### src/rtl/sync_debounce.sv
// rtl/sync_debounce.sv - two-flop synchronizer plus stability-counter debouncer
// Optional rise/fall edge pulse registers are enabled by SYNC_DEBOUNCE_EDGE_EN.
module sync_debounce #(
    parameter int STABLE_CYCLES = 4
) (
    input  logic clk,
    input  logic clr,
    input  logic din,
    output logic q,
    output logic rise,
    output logic fall,
    output logic busy
);

    localparam int CNT_W = (STABLE_CYCLES > 1) ? $clog2(STABLE_CYCLES) : 1;
    localparam logic [CNT_W-1:0] CNT_MAX = CNT_W'(STABLE_CYCLES - 1);

    logic             s1_q;
    logic             s2_q;
    logic             q_q;
    logic             q_d;
    logic [CNT_W-1:0] cnt_q;
    logic [CNT_W-1:0] cnt_d;
    logic             busy_q;

    // Any return of s2 to q, or a completed qualification, clears the counter.
    always_comb begin
        q_d   = q_q;
        cnt_d = '0;
        if (s2_q != q_q) begin
            if (cnt_q == CNT_MAX) begin
                q_d = s2_q;
            end else begin
                cnt_d = cnt_q + 1'b1;
            end
        end
    end

    always_ff @(posedge clk or negedge clr) begin
        if (!clr) begin
            s1_q   <= 1'b0;
            s2_q   <= 1'b0;
            q_q    <= 1'b0;
            cnt_q  <= '0;
            busy_q <= 1'b0;
        end else begin
            s1_q   <= din;
            s2_q   <= s1_q;
            q_q    <= q_d;
            cnt_q  <= cnt_d;
            busy_q <= (cnt_d != '0);
        end
    end

    assign q    = q_q;
    assign busy = busy_q;

`ifdef SYNC_DEBOUNCE_EDGE_EN
    logic rise_q;
    logic fall_q;

    // Pulses are computed from the next q so they line up with the q update.
    always_ff @(posedge clk or negedge clr) begin
        if (!clr) begin
            rise_q <= 1'b0;
            fall_q <= 1'b0;
        end else begin
            rise_q <= q_d & ~q_q;
            fall_q <= ~q_d & q_q;
        end
    end

    assign rise = rise_q;
    assign fall = fall_q;
`else
    assign rise = 1'b0;
    assign fall = 1'b0;
`endif

endmodule

### config.mk
export PLATFORM = ihp-sg13g2
export DESIGN_NAME = sync_debounce
export DESIGN_NICKNAME = d
export VERILOG_FILES = /design/src/rtl/sync_debounce.sv
export SDC_FILE = /design/constraint.sdc
export NUM_CORES = 1
export LEC_CHECK = 0
export ABC_AREA = 1
export BUFFER_PORTS_ARGS = -buffer_cell sg13g2_buf_2
export CORE_AREA = 22 22 85 88
export CTS_BUF_LIST = sg13g2_buf_16
export DETAILED_ROUTE_END_ITERATION = 6
export DIE_AREA = 0 0 107 110
export GPL_TIMING_DRIVEN = 0
export HOLD_SLACK_MARGIN = 0.03
export SLEW_MARGIN = 20
export SYNTH_ARGS = -nofsm -noshare
export SYNTH_HDL_FRONTEND = slang
export SYNTH_SLANG_ARGS = --single-unit
### constraint.sdc
create_clock -name clk -period 0.8 [get_ports clk]
set_input_delay 0.24 -clock clk [delete_from_list [all_inputs] [get_ports clk]]
set_output_delay 0.24 -clock clk [all_outputs]
set_load 0.03 [all_outputs]
==> flow_metrics.tcl, run 1 <==
set metrics [dict create \
    syn_inst 19 \
    r2r_cells 2 \
    io_buffers 4 \
    grt.busiest_layer "Metal2" \
    hp-class "flip-flop to flip-flop" \
    numCtsBuffers 3 \
    slew_violations 0 \
    synth_seq_cells 6 \
    post_cts_resized 0 \
    wirelength_um 560 \
    ys_seq_area_frac 0.730 \
    use_metal4 0 \
    regToRegSetupSlack_ns 0.26 \
    r2r-end "cnt_q[1]" \
    path_class "flip-flop to output port" \
    clk_pin_slew_ns 0.02 \
    drt_iter0_drc 1 \
    taps 0 \
    hp-start "s1_q" \
    wl_metal2_um 328 \
    worst-path-stages 1 \
    fin_cells 27 \
    outcome "finished clean" \
    initial_core_util 0.0997 \
    vias 122 \
    fmax_mhz 1460 \
    track_usage 0.00782 \
    leakage_nw 219 \
    path_buf_inv 1 \
    holdPathStages 0 \
    end_kind "output port" \
    gp_congestion 0.453 \
    cts_tree "built" \
    n_fill_cell 305 \
    worst_ep_required_time_ns 0.56 \
    cts_hold_buf 0 \
    clock_path_buffers 2 \
    max_cap_violations 0 \
    crit_arrival_ns 0.45 \
    first_global_vias 137 \
    power_per_cell_area_nw_per_um2 2390 \
    coreArea_um2 4040 \
    grt_pass1_wl_um 907 \
    drc_errors 0 \
    worst_pin_slew_ns 0.142 \
    seq_area_um2 294 \
    cts_max_level 1 \
    post-cts-setup-buffer-count 0 \
    yosys_warnings 1 \
    die-area_um2 11800 \
    final_antenna_net_count 0 \
    timing.final.crit_share 0.858 \
    finalSetupTns_ns 0 \
    clock_sinks 6 \
    rsz0062_at_grt "false" \
    drv_fanout 0 \
    rows 17 \
    die_h_um 110 \
    clockRootBuffer "buf_16" \
    netlist_area_um2 403 \
    clk_latency_ns 0.12 \
    irDropWorstVdd_uv 7990 \
    metal2_usage 0.0192 \
    worstPathCellList "buf_2" \
    total_power_mw 1.39 \
    vias_per_cell 4.52 \
    layout-drive-gt1-share 0.296 \
    hold_ws_ns 0.189 \
    min_period_ns 0.686 \
    grt_max_degree 7 \
    route.metal3.wl_um 232 \
    path_delay_family "flip-flops" \
    syn2layout_area_growth_pct 44.6 \
    cp-start-kind "flip-flop" \
    finalHoldViolations 0 \
    fin_worst_skew_ns 0.000272 \
    worstSetupStartpoint "q" \
    diodes 0 \
    die_w_um 107 \
    wl_per_cell_um 20.7 \
    grt_overflow 0 \
    timing.rr.start "q" \
    nNetsFinal 32 \
    placed_area_um2 446 \
    dr_wl_metal4_um 0 \
    detail_route.first_pass.iterations 2 \
    dp.cells 24 \
    cp_slowest_cell "dfrbpq_1" \
    max_stage_delay_ns 0.20 \
    io_pins 7 \
    synth_area_per_cell_um2 21.2 \
    whs_endpoint "s2_q" \
    cp_max_fo 3 \
    gr-usage-metal3 0.0127 \
    antenna_found_initial 0 \
    multi_input_area_um2 76.2 \
    synth_cell_type_count 9 \
    relSlewSlack 0.943 \
    setup_violations 0 \
    design_area_um2 582 \
]
power by group:
group / switching, mW / internal (mW)
registers: 0.0309 / 0.532
clock network: 0.114 / 0.543
logic: 0.111 / 0.0618
per-stage QoR:
stage                     setup slack, ns   util
after floorplan                     0.200      -
after global placement              0.237  0.110
after detailed placement            0.232  0.110
after CTS                           0.103  0.144
after global routing               0.0806  0.144
final                               0.114  0.144
layout make-up:
type                       count  share of cell area
clock buffer                   3               0.234
buffer                         2              0.0249
sequential                     6               0.505
timing repair buffer           4              0.0623
tie                            2              0.0249
inverter                       2              0.0187
multi-input combinational      8               0.131
layer usage:
metal / share of wire / up-vias
Metal5: 0 / -
Metal4: 0 / 0
Metal3: 0.41 / 0
Metal2: 0.59 / 47
Metal1: - / 75
state kept, by name (all words and copies together), names as in the netlist:
| signal | cells |
|---|---|
| s2_q | 1 |
| s1_q | 1 |
| cnt_q | 2 |
| busy | 1 |
| q | 1 |
cells by family (layout without fill, tap and decap cells):
| family | count (synthesis) | count (layout) | share of synthesized area |
|---|---|---|---|
| flops | 6 | 6 | 0.730 |
| simple gates | 6 | 6 | 0.131 |
| buf+inv | 4 | 11 | 0.0631 |
| other cells | 1 | 2 | 0.0180 |
| compound gates | 1 | 1 | 0.0225 |
| xor+xnor | 1 | 1 | 0.0360 |
layout by cell type, fill, tap and decap left out, drive strengths merged:
| master | Yosys | layout |
|---|---|---|
| buf | 2 | 9 |
| dfrbpq | 6 | 6 |
| inv | 2 | 2 |
| nand2 | 2 | 2 |
| nor2 | 3 | 3 |
| nor3 | 1 | 1 |
| o21ai | 1 | 1 |
| tielo | 1 | 2 |
| xnor2 | 1 | 1 |
synth_stat cells (all sizes together):
cell type,n,area (µm²)
nor3,1,16.3
buf,2,14.5
nand2,2,14.5
nor2,3,21.8
xnor2,1,14.5
inv,2,10.9
tielo,1,7.26
o21ai,1,9.07
dfrbpq,6,294
worst max path at each step:
| stage | endpoint | slack [ns] |
|---|---|---|
| 3_5_place_dp | q | 0.23 |
| 4_1_cts | q | 0.10 |
| 5_1_grt | q | 0.08 |
| 2_1_floorplan | cnt_q[1] | 0.20 |
| 6_report | q | 0.11 |
| 3_3_place_gp | q | 0.24 |
No activity file was read; power rests on OpenSTA's default activity.
==> run 2, diff against run 1 <==
--- a/config.mk
+++ b/config.mk
@@ -6,11 +6,11 @@
 export NUM_CORES = 1
 export LEC_CHECK = 0
 export ABC_AREA = 1
-export BUFFER_PORTS_ARGS = -buffer_cell sg13g2_buf_2
 export CORE_AREA = 22 22 85 88
 export CTS_BUF_LIST = sg13g2_buf_16
 export DETAILED_ROUTE_END_ITERATION = 6
 export DIE_AREA = 0 0 107 110
+export DONT_BUFFER_PORTS = 1
 export GPL_TIMING_DRIVEN = 0
 export HOLD_SLACK_MARGIN = 0.03
 export SLEW_MARGIN = 20
==> run 2 against run 1 <==
Global-route usage grew 0.11 points. Cell area shrank 6.2%. Via count shrank 8.2%. Power shrank 2.3%. First-iteration DRC count grew 100%. Die area is the same. Maximum frequency grew 1.5%. Clock-buffer cell count is the same. Combinational power shrank 50%. Sequential share of layout area grew 3.4 points. Non-clock buffer count shrank 4. Setup slack gained 0.010 ns. Highest routed layer unchanged.
==> flow_metrics.tcl, run 2 (synthesized netlist as in run 1, its figures left out) <==
set metrics [dict create \
    outcome "finished clean" \
    total_power_mw 1.36 \
    coreArea_um2 4040 \
    dp.cells 20 \
    hpwl_um 463 \
    irDropWorstVdd_uv 5040 \
    grt_overflow 0 \
    finalHoldViolations 0 \
    layout-drive-gt1-share 0.174 \
    power_per_cell_area_nw_per_um2 2490 \
    end_kind "flip-flop" \
    die_h_um 110 \
    post-cts-setup-buffer-count 0 \
    clk_latency_ns 0.12 \
    wl_metal2_um 355 \
    slew_violations 0 \
    worst_ep_required_time_ns 0.78 \
    dr_wl_metal4_um 0 \
    worst_pin_slew_ns 0.187 \
    clockRootBuffer "buf_16" \
    clock_path_buffers 2 \
    timing.final.crit_share 0.845 \
    top_register "cnt_q" \
    die_w_um 107 \
    wirelength_um 562 \
    nNetsFinal 28 \
    finalSetupTns_ns 0 \
    cts_hold_buf 0 \
    grt_pass1_wl_um 928 \
    layout_common_cells "dfrbpq_1, nor2_1, buf_16" \
    cp_max_fo 3 \
    track_usage 0.00890 \
    drt_iter0_drc 2 \
    wl_per_cell_um 24.4 \
    cts_max_level 1 \
    fin_worst_skew_ns 0.0000842 \
    drc_errors 0 \
    io_buffers 0 \
    cp-start-kind "flip-flop" \
    syn2layout_area_growth_pct 35.6 \
    clock_sinks 6 \
    detail_route.first_pass.iterations 2 \
    die-area_um2 11800 \
    leakage_nw 221 \
    fmax_mhz 1480 \
    clk_pin_slew_ns 0.02 \
    cts_tree "built" \
    vias 112 \
    io_pins 7 \
    cp_slowest_cell "dfrbpq_1" \
    grt_max_degree 7 \
    crit_arrival_ns 0.66 \
    hold_ws_ns 0.153 \
    rsz0062_at_grt "false" \
    layout_commonest_cell "dfrbpq_1" \
    setup_violations 0 \
    first_global_vias 132 \
    path_class "flip-flop to flip-flop" \
    gp_congestion 0.453 \
    post_cts_resized 0 \
    fin_cells 23 \
    hp-class "input pin to flip-flop" \
    initial_core_util 0.0997 \
    worstPathCellList "xnor2_1 > nor2_1" \
    final_antenna_net_count 0 \
    drv_fanout 0 \
    max_stage_delay_ns 0.28 \
    diodes 0 \
    rows 17 \
    vias_per_cell 4.87 \
    numCtsBuffers 3 \
    largest_reg_flops 2 \
    max_cap_violations 0 \
    dp_slack_ns 0.116 \
    relSlewSlack 0.925 \
    route.metal3.wl_um 206 \
    min_period_ns 0.676 \
    antenna_found_initial 0 \
    taps 0 \
    worst_slack_ns 0.124 \
]
==> run 2: cell count changes in the layout (fill, tap and decap cells not counted) <==
cell   previous run  this run
buf_2             4         0
==> run 2: routing by layer <==
| layer | global-route usage | up-vias | part of all wire |
|---|---|---|---|
| Metal2 | 0.0245 | 45 | 0.63 |
| Metal3 | 0.0124 | 0 | 0.37 |
| Metal5 | 0 | - | 0 |
| Metal4 | 0 | 0 | 0 |
| Metal1 | - | 67 | - |
==> run 2: critical path, delay by kind of cell (launching register included) <==
family	cells	cell delay (ns)
DFF	1	0.28
xor gates and xnor gates	1	0.17
and+or+nand+nor	1	0.10
==> run 2: final timing paths <==
kind	cells past startpoint	slack, ns	to	from
min	0	0.15	s1_q	din
min in group asynchronous	0	0.22	s1_q	clr
max	2	0.12	cnt_q[0]	q
max reg2reg	2	0.12	cnt_q[0]	q
min reg2reg	0	0.19	s2_q	s1_q
max in group asynchronous	0	0.56	busy	clr
==> run 2: stage by stage <==
stage,utilization,instance area [µm²]
after floorplan,-,410
after global placement,0.101,410
after detailed placement,0.101,410
after CTS,0.135,546
after global routing,0.135,546
final,0.135,546
==> run 2: final cells by class <==
cell class,instances,area [µm²]
tie cells,2,14.5
flip-flops and latches,6,294
plain buffers,2,14.5
fillers,306,3490
multi-input cells,8,76.2
inverters,2,10.9
clock buffers,3,136
==> run 2: power by group <==
part | switching (mW) | internal, mW
logic | 0.0512 | 0.0356
clock network | 0.116 | 0.544
registers | 0.0823 | 0.532
